$ cat config.mk
export PLATFORM = asap7
export DESIGN_NAME = reaction_timer_ctrl_flat
export DESIGN_NICKNAME = d
export VERILOG_FILES = /design/src/rtl/reaction_pkg.sv /design/src/rtl/reaction_timer_ctrl_if.sv /design/src/rtl/reaction_ms_tick.sv /design/src/rtl/reaction_timer_ctrl.sv /design/src/flat_wrapper.sv
export SDC_FILE = /design/constraint.sdc
export NUM_CORES = 1
export LEC_CHECK = 0
export ABC_AREA = 1
export BUFFER_PORTS_ARGS = -buffer_cell BUFx4_ASAP7_75t_R
export CORE_ASPECT_RATIO = 1.4
export CORE_UTILIZATION = 45
export CORNER = BC
export CTS_CLUSTER_DIAMETER = 20
export DETAILED_ROUTE_END_ITERATION = 8
export PLACE_DENSITY = 0.67
export SETUP_SLACK_MARGIN = 10.0
export SYNTH_ARGS = -nofsm -noshare
export SYNTH_HDL_FRONTEND = slang
export SYNTH_SLANG_ARGS = --single-unit
$ cat constraint.sdc
# times in ps, capacitances in fF
create_clock -name clk -period 424 [get_ports clk]
set_clock_uncertainty 20 [all_clocks]
set_input_delay 84.8 -clock clk [delete_from_list [all_inputs] [get_ports clk]]
set_output_delay 84.8 -clock clk [all_outputs]
set_load 1 [all_outputs]
$ cat src/rtl/reaction_pkg.sv
// Shared types and constants for the reaction-timer controller:
// game states, display request modes and display value width.
package reaction_pkg;

    localparam int DISP_W        = 14;
    localparam int DEF_FAULT_VAL = 9999;
    localparam int DEF_MAX_MS    = 1000;

    typedef enum logic [1:0] {
        IDLE   = 2'd0,
        WAIT   = 2'd1,
        TIMING = 2'd2,
        DONE   = 2'd3
    } state_e;

    typedef enum logic [1:0] {
        DISP_BLANK = 2'd0,
        DISP_HI    = 2'd1,
        DISP_NUM   = 2'd2
    } disp_mode_e;

    // The millisecond time base only runs while a round is in progress.
    function automatic logic is_busy(input state_e s);
        return (s == WAIT) || (s == TIMING);
    endfunction

endpackage

$ cat src/rtl/reaction_timer_ctrl_if.sv
// Button pulses in, LED / display request out, between the debouncers,
// the controller and the seven-segment driver.
interface reaction_timer_ctrl_if;
    import reaction_pkg::*;

    logic              start;
    logic              stop;
    logic              clear;
    logic              led;
    disp_mode_e        disp_mode;
    logic [DISP_W-1:0] disp_value;
    logic              false_start;
    logic              busy;

    modport master (
        output start, stop, clear,
        input  led, disp_mode, disp_value, false_start, busy
    );

    modport slave (
        input  start, stop, clear,
        output led, disp_mode, disp_value, false_start, busy
    );
endinterface

$ cat src/rtl/reaction_ms_tick.sv
// Millisecond prescaler: one-cycle tick on the last of every MS_TICKS
// enabled cycles; clr restarts the period from zero.
module reaction_ms_tick #(
    parameter int MS_TICKS = 100000
) (
    input  logic clk,
    input  logic rst_n,
    input  logic clr,
    input  logic en,
    output logic tick
);
    localparam int            CW   = (MS_TICKS > 1) ? $clog2(MS_TICKS) : 1;
    localparam logic [CW-1:0] LAST = CW'(MS_TICKS - 1);

    logic [CW-1:0] cnt_q, cnt_d;

    always_comb begin
        cnt_d = cnt_q;
        if (clr) begin
            cnt_d = '0;
        end else if (en) begin
            cnt_d = (cnt_q == LAST) ? '0 : cnt_q + CW'(1);
        end
    end

    // Kept free of clr so the controller can derive clr from its next state.
    assign tick = en && (cnt_q == LAST);

    always_ff @(posedge clk or negedge rst_n) begin
        if (!rst_n) begin
            cnt_q <= '0;
        end else begin
            cnt_q <= cnt_d;
        end
    end

endmodule

$ cat src/rtl/reaction_timer_ctrl.sv
// Reaction-timer game sequencer: state machine, pre-LED delay and
// reaction-time count, with registered LED and display-request outputs.
module reaction_timer_ctrl
    import reaction_pkg::*;
#(
    parameter int MS_TICKS  = 100000,
    parameter int DELAY_MS  = 5000,
    parameter int MAX_MS    = DEF_MAX_MS,
    parameter int FAULT_VAL = DEF_FAULT_VAL
) (
    input  logic                 clk,
    input  logic                 rst_n,
    reaction_timer_ctrl_if.slave bus
);
    localparam int                DW        = $clog2(DELAY_MS + 1);
    localparam logic [DW-1:0]     DELAY_END = DW'(DELAY_MS);
    localparam logic [DISP_W-1:0] MAX_VAL   = DISP_W'(MAX_MS);
    localparam logic [DISP_W-1:0] FAULT     = DISP_W'(FAULT_VAL);

    state_e            state_q, state_d;
    logic [DW-1:0]     delay_q, delay_d, delay_inc;
    logic [DISP_W-1:0] count_q, count_d, count_inc;
    logic [DISP_W-1:0] disp_value_q, disp_value_d;
    disp_mode_e        disp_mode_q, disp_mode_d;
    logic              led_q, led_d;
    logic              false_start_q, false_start_d;
    logic              busy_q, busy_d;
    logic              ms_tick, tick_clr, tick_en;

    reaction_ms_tick #(
        .MS_TICKS (MS_TICKS)
    ) u_ms_tick (
        .clk   (clk),
        .rst_n (rst_n),
        .clr   (tick_clr),
        .en    (tick_en),
        .tick  (ms_tick)
    );

    assign delay_inc = delay_q + DW'(1);
    assign count_inc = count_q + DISP_W'(1);
    assign tick_en   = is_busy(state_q);
    // Every state change restarts the millisecond period.
    assign tick_clr  = (state_d != state_q);

    always_comb begin
        state_d       = state_q;
        delay_d       = delay_q;
        count_d       = count_q;
        disp_value_d  = disp_value_q;
        false_start_d = false_start_q;

        if (bus.clear) begin
            state_d       = IDLE;
            delay_d       = '0;
            count_d       = '0;
            disp_value_d  = '0;
            false_start_d = 1'b0;
        end else begin
            case (state_q)
                IDLE: begin
                    // stop outranks start even though stop does nothing here
                    if (bus.start && !bus.stop) begin
                        state_d = WAIT;
                        delay_d = '0;
                        count_d = '0;
                    end
                end
                WAIT: begin
                    if (bus.stop) begin
                        state_d       = DONE;
                        disp_value_d  = FAULT;
                        false_start_d = 1'b1;
                    end else if (ms_tick) begin
                        delay_d = delay_inc;
                        if (delay_inc == DELAY_END) begin
                            state_d      = TIMING;
                            count_d      = '0;
                            disp_value_d = '0;
                        end
                    end
                end
                TIMING: begin
                    // A tick landing with stop is dropped: the shown time is as of stop.
                    if (bus.stop) begin
                        state_d      = DONE;
                        disp_value_d = count_q;
                    end else if (ms_tick) begin
                        count_d      = count_inc;
                        disp_value_d = count_inc;
                        if (count_inc == MAX_VAL) begin
                            state_d = DONE;
                        end
                    end
                end
                DONE: begin
                end
                default: begin
                    state_d = IDLE;
                end
            endcase
        end

        led_d  = (state_d == TIMING);
        busy_d = is_busy(state_d);
        case (state_d)
            IDLE:    disp_mode_d = DISP_HI;
            WAIT:    disp_mode_d = DISP_BLANK;
            default: disp_mode_d = DISP_NUM;
        endcase
    end

    always_ff @(posedge clk or negedge rst_n) begin
        if (!rst_n) begin
            state_q       <= IDLE;
            delay_q       <= '0;
            count_q       <= '0;
            disp_value_q  <= '0;
            disp_mode_q   <= DISP_HI;
            led_q         <= 1'b0;
            false_start_q <= 1'b0;
            busy_q        <= 1'b0;
        end else begin
            state_q       <= state_d;
            delay_q       <= delay_d;
            count_q       <= count_d;
            disp_value_q  <= disp_value_d;
            disp_mode_q   <= disp_mode_d;
            led_q         <= led_d;
            false_start_q <= false_start_d;
            busy_q        <= busy_d;
        end
    end

    assign bus.led         = led_q;
    assign bus.disp_mode   = disp_mode_q;
    assign bus.disp_value  = disp_value_q;
    assign bus.false_start = false_start_q;
    assign bus.busy        = busy_q;

endmodule

$ cat src/flat_wrapper.sv
// flat-port wrapper written by rule: the top's interface ports become plain ports
module reaction_timer_ctrl_flat import reaction_pkg::*;
#(
    parameter int MS_TICKS  = 100000,
    parameter int DELAY_MS  = 5000,
    parameter int MAX_MS    = DEF_MAX_MS,
    parameter int FAULT_VAL = DEF_FAULT_VAL
)
  (clk, rst_n, bus_start, bus_stop, bus_clear, bus_led, bus_disp_mode, bus_disp_value, bus_false_start, bus_busy);
  reaction_timer_ctrl_if bus_i ();
  input  logic clk;
  input  logic rst_n;
  input wire logic [$bits(bus_i.start)-1:0] bus_start;
  input wire logic [$bits(bus_i.stop)-1:0] bus_stop;
  input wire logic [$bits(bus_i.clear)-1:0] bus_clear;
  output wire logic [$bits(bus_i.led)-1:0] bus_led;
  output wire logic [$bits(bus_i.disp_mode)-1:0] bus_disp_mode;
  output wire logic [$bits(bus_i.disp_value)-1:0] bus_disp_value;
  output wire logic [$bits(bus_i.false_start)-1:0] bus_false_start;
  output wire logic [$bits(bus_i.busy)-1:0] bus_busy;
  assign bus_i.start = bus_start;
  assign bus_i.stop = bus_stop;
  assign bus_i.clear = bus_clear;
  assign bus_led = bus_i.led;
  assign bus_disp_mode = bus_i.disp_mode;
  assign bus_disp_value = bus_i.disp_value;
  assign bus_false_start = bus_i.false_start;
  assign bus_busy = bus_i.busy;
  reaction_timer_ctrl #(.MS_TICKS(MS_TICKS), .DELAY_MS(DELAY_MS), .MAX_MS(MAX_MS), .FAULT_VAL(FAULT_VAL)) u_core (.clk(clk), .rst_n(rst_n), .bus(bus_i));
endmodule
==> impl_metrics.json <==
{
  "crit_chain": "INVx1, NAND2x1, AND2x2, INVx3, NAND2x1, NOR2x1, NAND3x1, AOI21x1, NOR2x1, OAI21x1, BUFx3, NOR3x2",
  "cts_root_buf": "BUFx4",
  "grt_pass1_wl_um": 2000,
  "insertion_delay_ps": 48,
  "m2_length_um": 441,
  "fin_nets": 588,
  "cts_tree": "built",
  "path_class": "reg2reg",
  "ctsHoldBuffers": 0,
  "gp_congestion": 0.552,
  "crit_required_ps": 436,
  "core_area_um2": 148,
  "synthFlopType": "DFFASRHQNx1",
  "timing.fmax_mhz": 2860,
  "syn_inst": 502,
  "hold_viol_final": 0,
  "reg2reg_to": "u_core.u_ms_tick.cnt_q[10]",
  "setup_tns_ps": 0,
  "num_vias": 4345,
  "place.port_buffers": 23,
  "relSlewSlack_pct": 53.1,
  "yosysTopAreaCellShare_pct": 35.3,
  "dpl.hpwl_um": 893,
  "grt.total_usage_pct": 7.40,
  "post_drt_via_cell_ratio": 6.26,
  "drc_errors": 0,
  "ant_nets": 0,
  "tightest_slew_ps": 150,
  "grt_max_degree": 65,
  "syn_area_per_cell_um2": 0.137,
  "fin_crit_ps": 349,
  "drtIter0Drc": 88,
  "num_io_pins": 24,
  "ys_seq_elements": 64,
  "fin_total_pwr_uw": 673,
  "slowest_stage": "DFFASRHQNx1",
  "synth_most_common_cell": "INVx1",
  "wire_per_inst_um": 1.71,
  "dieArea_um2": 207,
  "dr.pass1.iters": 3,
  "wl_m4_um": 43,
  "worstSetupEndpointType": "flop",
  "leakage_nw": 35.4,
  "cpPeakStageDelay_ps": 54,
  "cp-start-kind": "flop",
  "finalWorstSetupSlack_ps": 74.7,
  "cts_resized": 0,
  "die_x_um": 12.4,
  "clock_path_buffers": 2,
  "start_util_pct": 46.3,
  "syn_area_um2": 68.7,
  "cp.arrival_ps": 361,
  "setup_viol": 0,
  "post_cts.repair.setup_buffers": 0,
  "final_max_slew_viol_count": 0,
  "antennaDiodeCount": 0,
  "worst_r2r_path_depth": 12,
  "outcome": "finished clean",
  "hp-class": "in2async",
  "synth_warnings": 1,
  "r2r-start": "u_core.state_q[0]",
  "grt_pass1_vias": 4248,
  "rrSetupSlack_ps": 75,
  "synth.area.top_cells": "DFFASRHQNx1 35%, NOR2x1 9.0%, AO21x1 6.1%, INVx1 5.1%, NOR3x2 5.1%",
  "fp.dieH_um": 16.6,
  "crit_fanout": 17,
  "cts-htree-levels": 3,
  "p_per_area_nw_per_um2": 8760,
  "routed_wl_um": 1190,
  "synth_largest_area_cell": "DFFASRHQNx1",
  "yosys-top-cells-count": "80 x INVx1, 71 x NOR2x1, 64 x DFFASRHQNx1, 48 x AO21x1, 27 x NAND2x1",
  "cts.clk_slew.worst_paths_ps": 19,
  "yosysSeqAreaShare_pct": 35.3,
  "startpoint": "u_core.state_q[0]",
  "gr-total-overflow": 0,
  "drv_cap": 0,
  "timing.final.crit_share_pct": 82.4,
  "synthDistinctLibCells": 39,
  "ir_drop_uv": 2520,
  "rsz0062_at_grt": "false",
  "drive_gt1_share_pct": 23.1,
  "hold_ws_ps": 24.5,
  "ys_async_sr_fraction_pct": 100,
  "numCtsBuffers": 9,
  "cts_sinks": 64,
  "rows": 53,
  "pre_cts_ws_ps": 84.4,
  "areaGrowthSynthToFinish_pct": 12.0,
  "critPathCapture": "u_core.u_ms_tick.cnt_q[10]",
  "wl_m3_um": 677
}
## flip-flops by register name (all words and copies together) (netlist names)
signal and count:
u_core.state_q 1, u_core.bus.false_start 1, u_core.bus.busy 1, u_core.bus.disp_value 14, u_core.bus.disp_mode 2, u_core.bus.led 1
u_core.delay_q 13, u_core.count_q 14, u_core.u_ms_tick.cnt_q 17
## layout by cell type, fill, tap and decap left out, types with 3 or more instances in the layout
master / n
INVx1: 80
NOR2x1: 71
DFFASRHQNx1: 64
TIEHIx1: 64
AO21x1: 48
BUFx4: 32
NAND2x1: 27
OAI21x1: 21
AND2x2: 20
AOI21x1: 19
NOR3x1: 15
XOR2x2: 15
NOR3x2: 12
NAND3x1: 12
OA21x2: 12
OA211x2: 10
AND3x1: 9
NOR2x2: 8
NAND2x2: 6
AO22x1: 6
AND4x1: 4
INVx3: 3
AO32x1: 3
INVx5: 3
BUFx3: 3
## layer usage
layer,vias to the layer above,GRT usage (%),share of wire (%)
M1,1714,-,-
M2,2487,15.6,37
M3,114,16.5,57
M4,30,1.50,3.6
M5,0,2.06,2.2
M6,0,0,0
M7,-,0,0
## kinds of logic (layout without fill, tap and decap cells)
group | Yosys count | in the layout | share of synthesized area, %
and+or+nand+nor | 192 | 192 | 33.0
AOI/OAI and AO/OA | 124 | 124 | 19.1
buffers and inverters | 103 | 126 | 8.26
DFF | 64 | 64 | 35.3
xor gates and xnor gates | 18 | 18 | 4.23
other | 1 | 64 | 0.0637
## critical path: cells and delay by family, from the launching register on
kind                   cells  cell delay (ps)
buffers and inverters      3               78
and+or+nand+nor            7              139
DFF                        1               54
AOI/OAI and AO/OA          2               19
## stage by stage
stage | cell area (um2) | std cells | util, %
final | 76.9 | 694 | 51.8
after detailed placement | 75.2 | 678 | 50.7
after global routing | 76.9 | 694 | 51.8
after CTS | 76.9 | 694 | 51.8
after floorplan | 71.4 | 565 | -
after global placement | 75.2 | 678 | 50.7
## worst min path at each step
stage | from | endpoint | slack, ps | cells after the start
finish | rst_n | u_core.delay_q[3] | 24 | 1
global route | rst_n | u_core.delay_q[3] | 28 | 1
CTS | u_core.bus.false_start | u_core.bus.false_start | 28 | 2
detailed placement | u_core.bus.false_start | u_core.bus.false_start | 28 | 2
global placement | u_core.delay_q[1] | u_core.delay_q[1] | 27 | 1
floorplan | u_core.delay_q[1] | u_core.delay_q[1] | 26 | 1
## layout make-up
class / count / area, um2
clock inverters: 5 / 0.467
clock buffers: 11 / 1.22
flip-flops and latches: 64 / 24.3
well taps: 106 / 3.09
fillers: 767 / 71.5
inverters: 84 / 3.76
repair buffers: 26 / 2.61
multi-input cells: 334 / 38.7
tie cells: 64 / 2.80
## report_power, final
group | switching (mW) | internal, mW | total [mW]
Sequential | 0.0250 | 0.185 | 0.210
Clock | 0.0941 | 0.0777 | 0.172
Combinational | 0.187 | 0.104 | 0.291
Note: power is estimated with default switching activity, not from simulation.
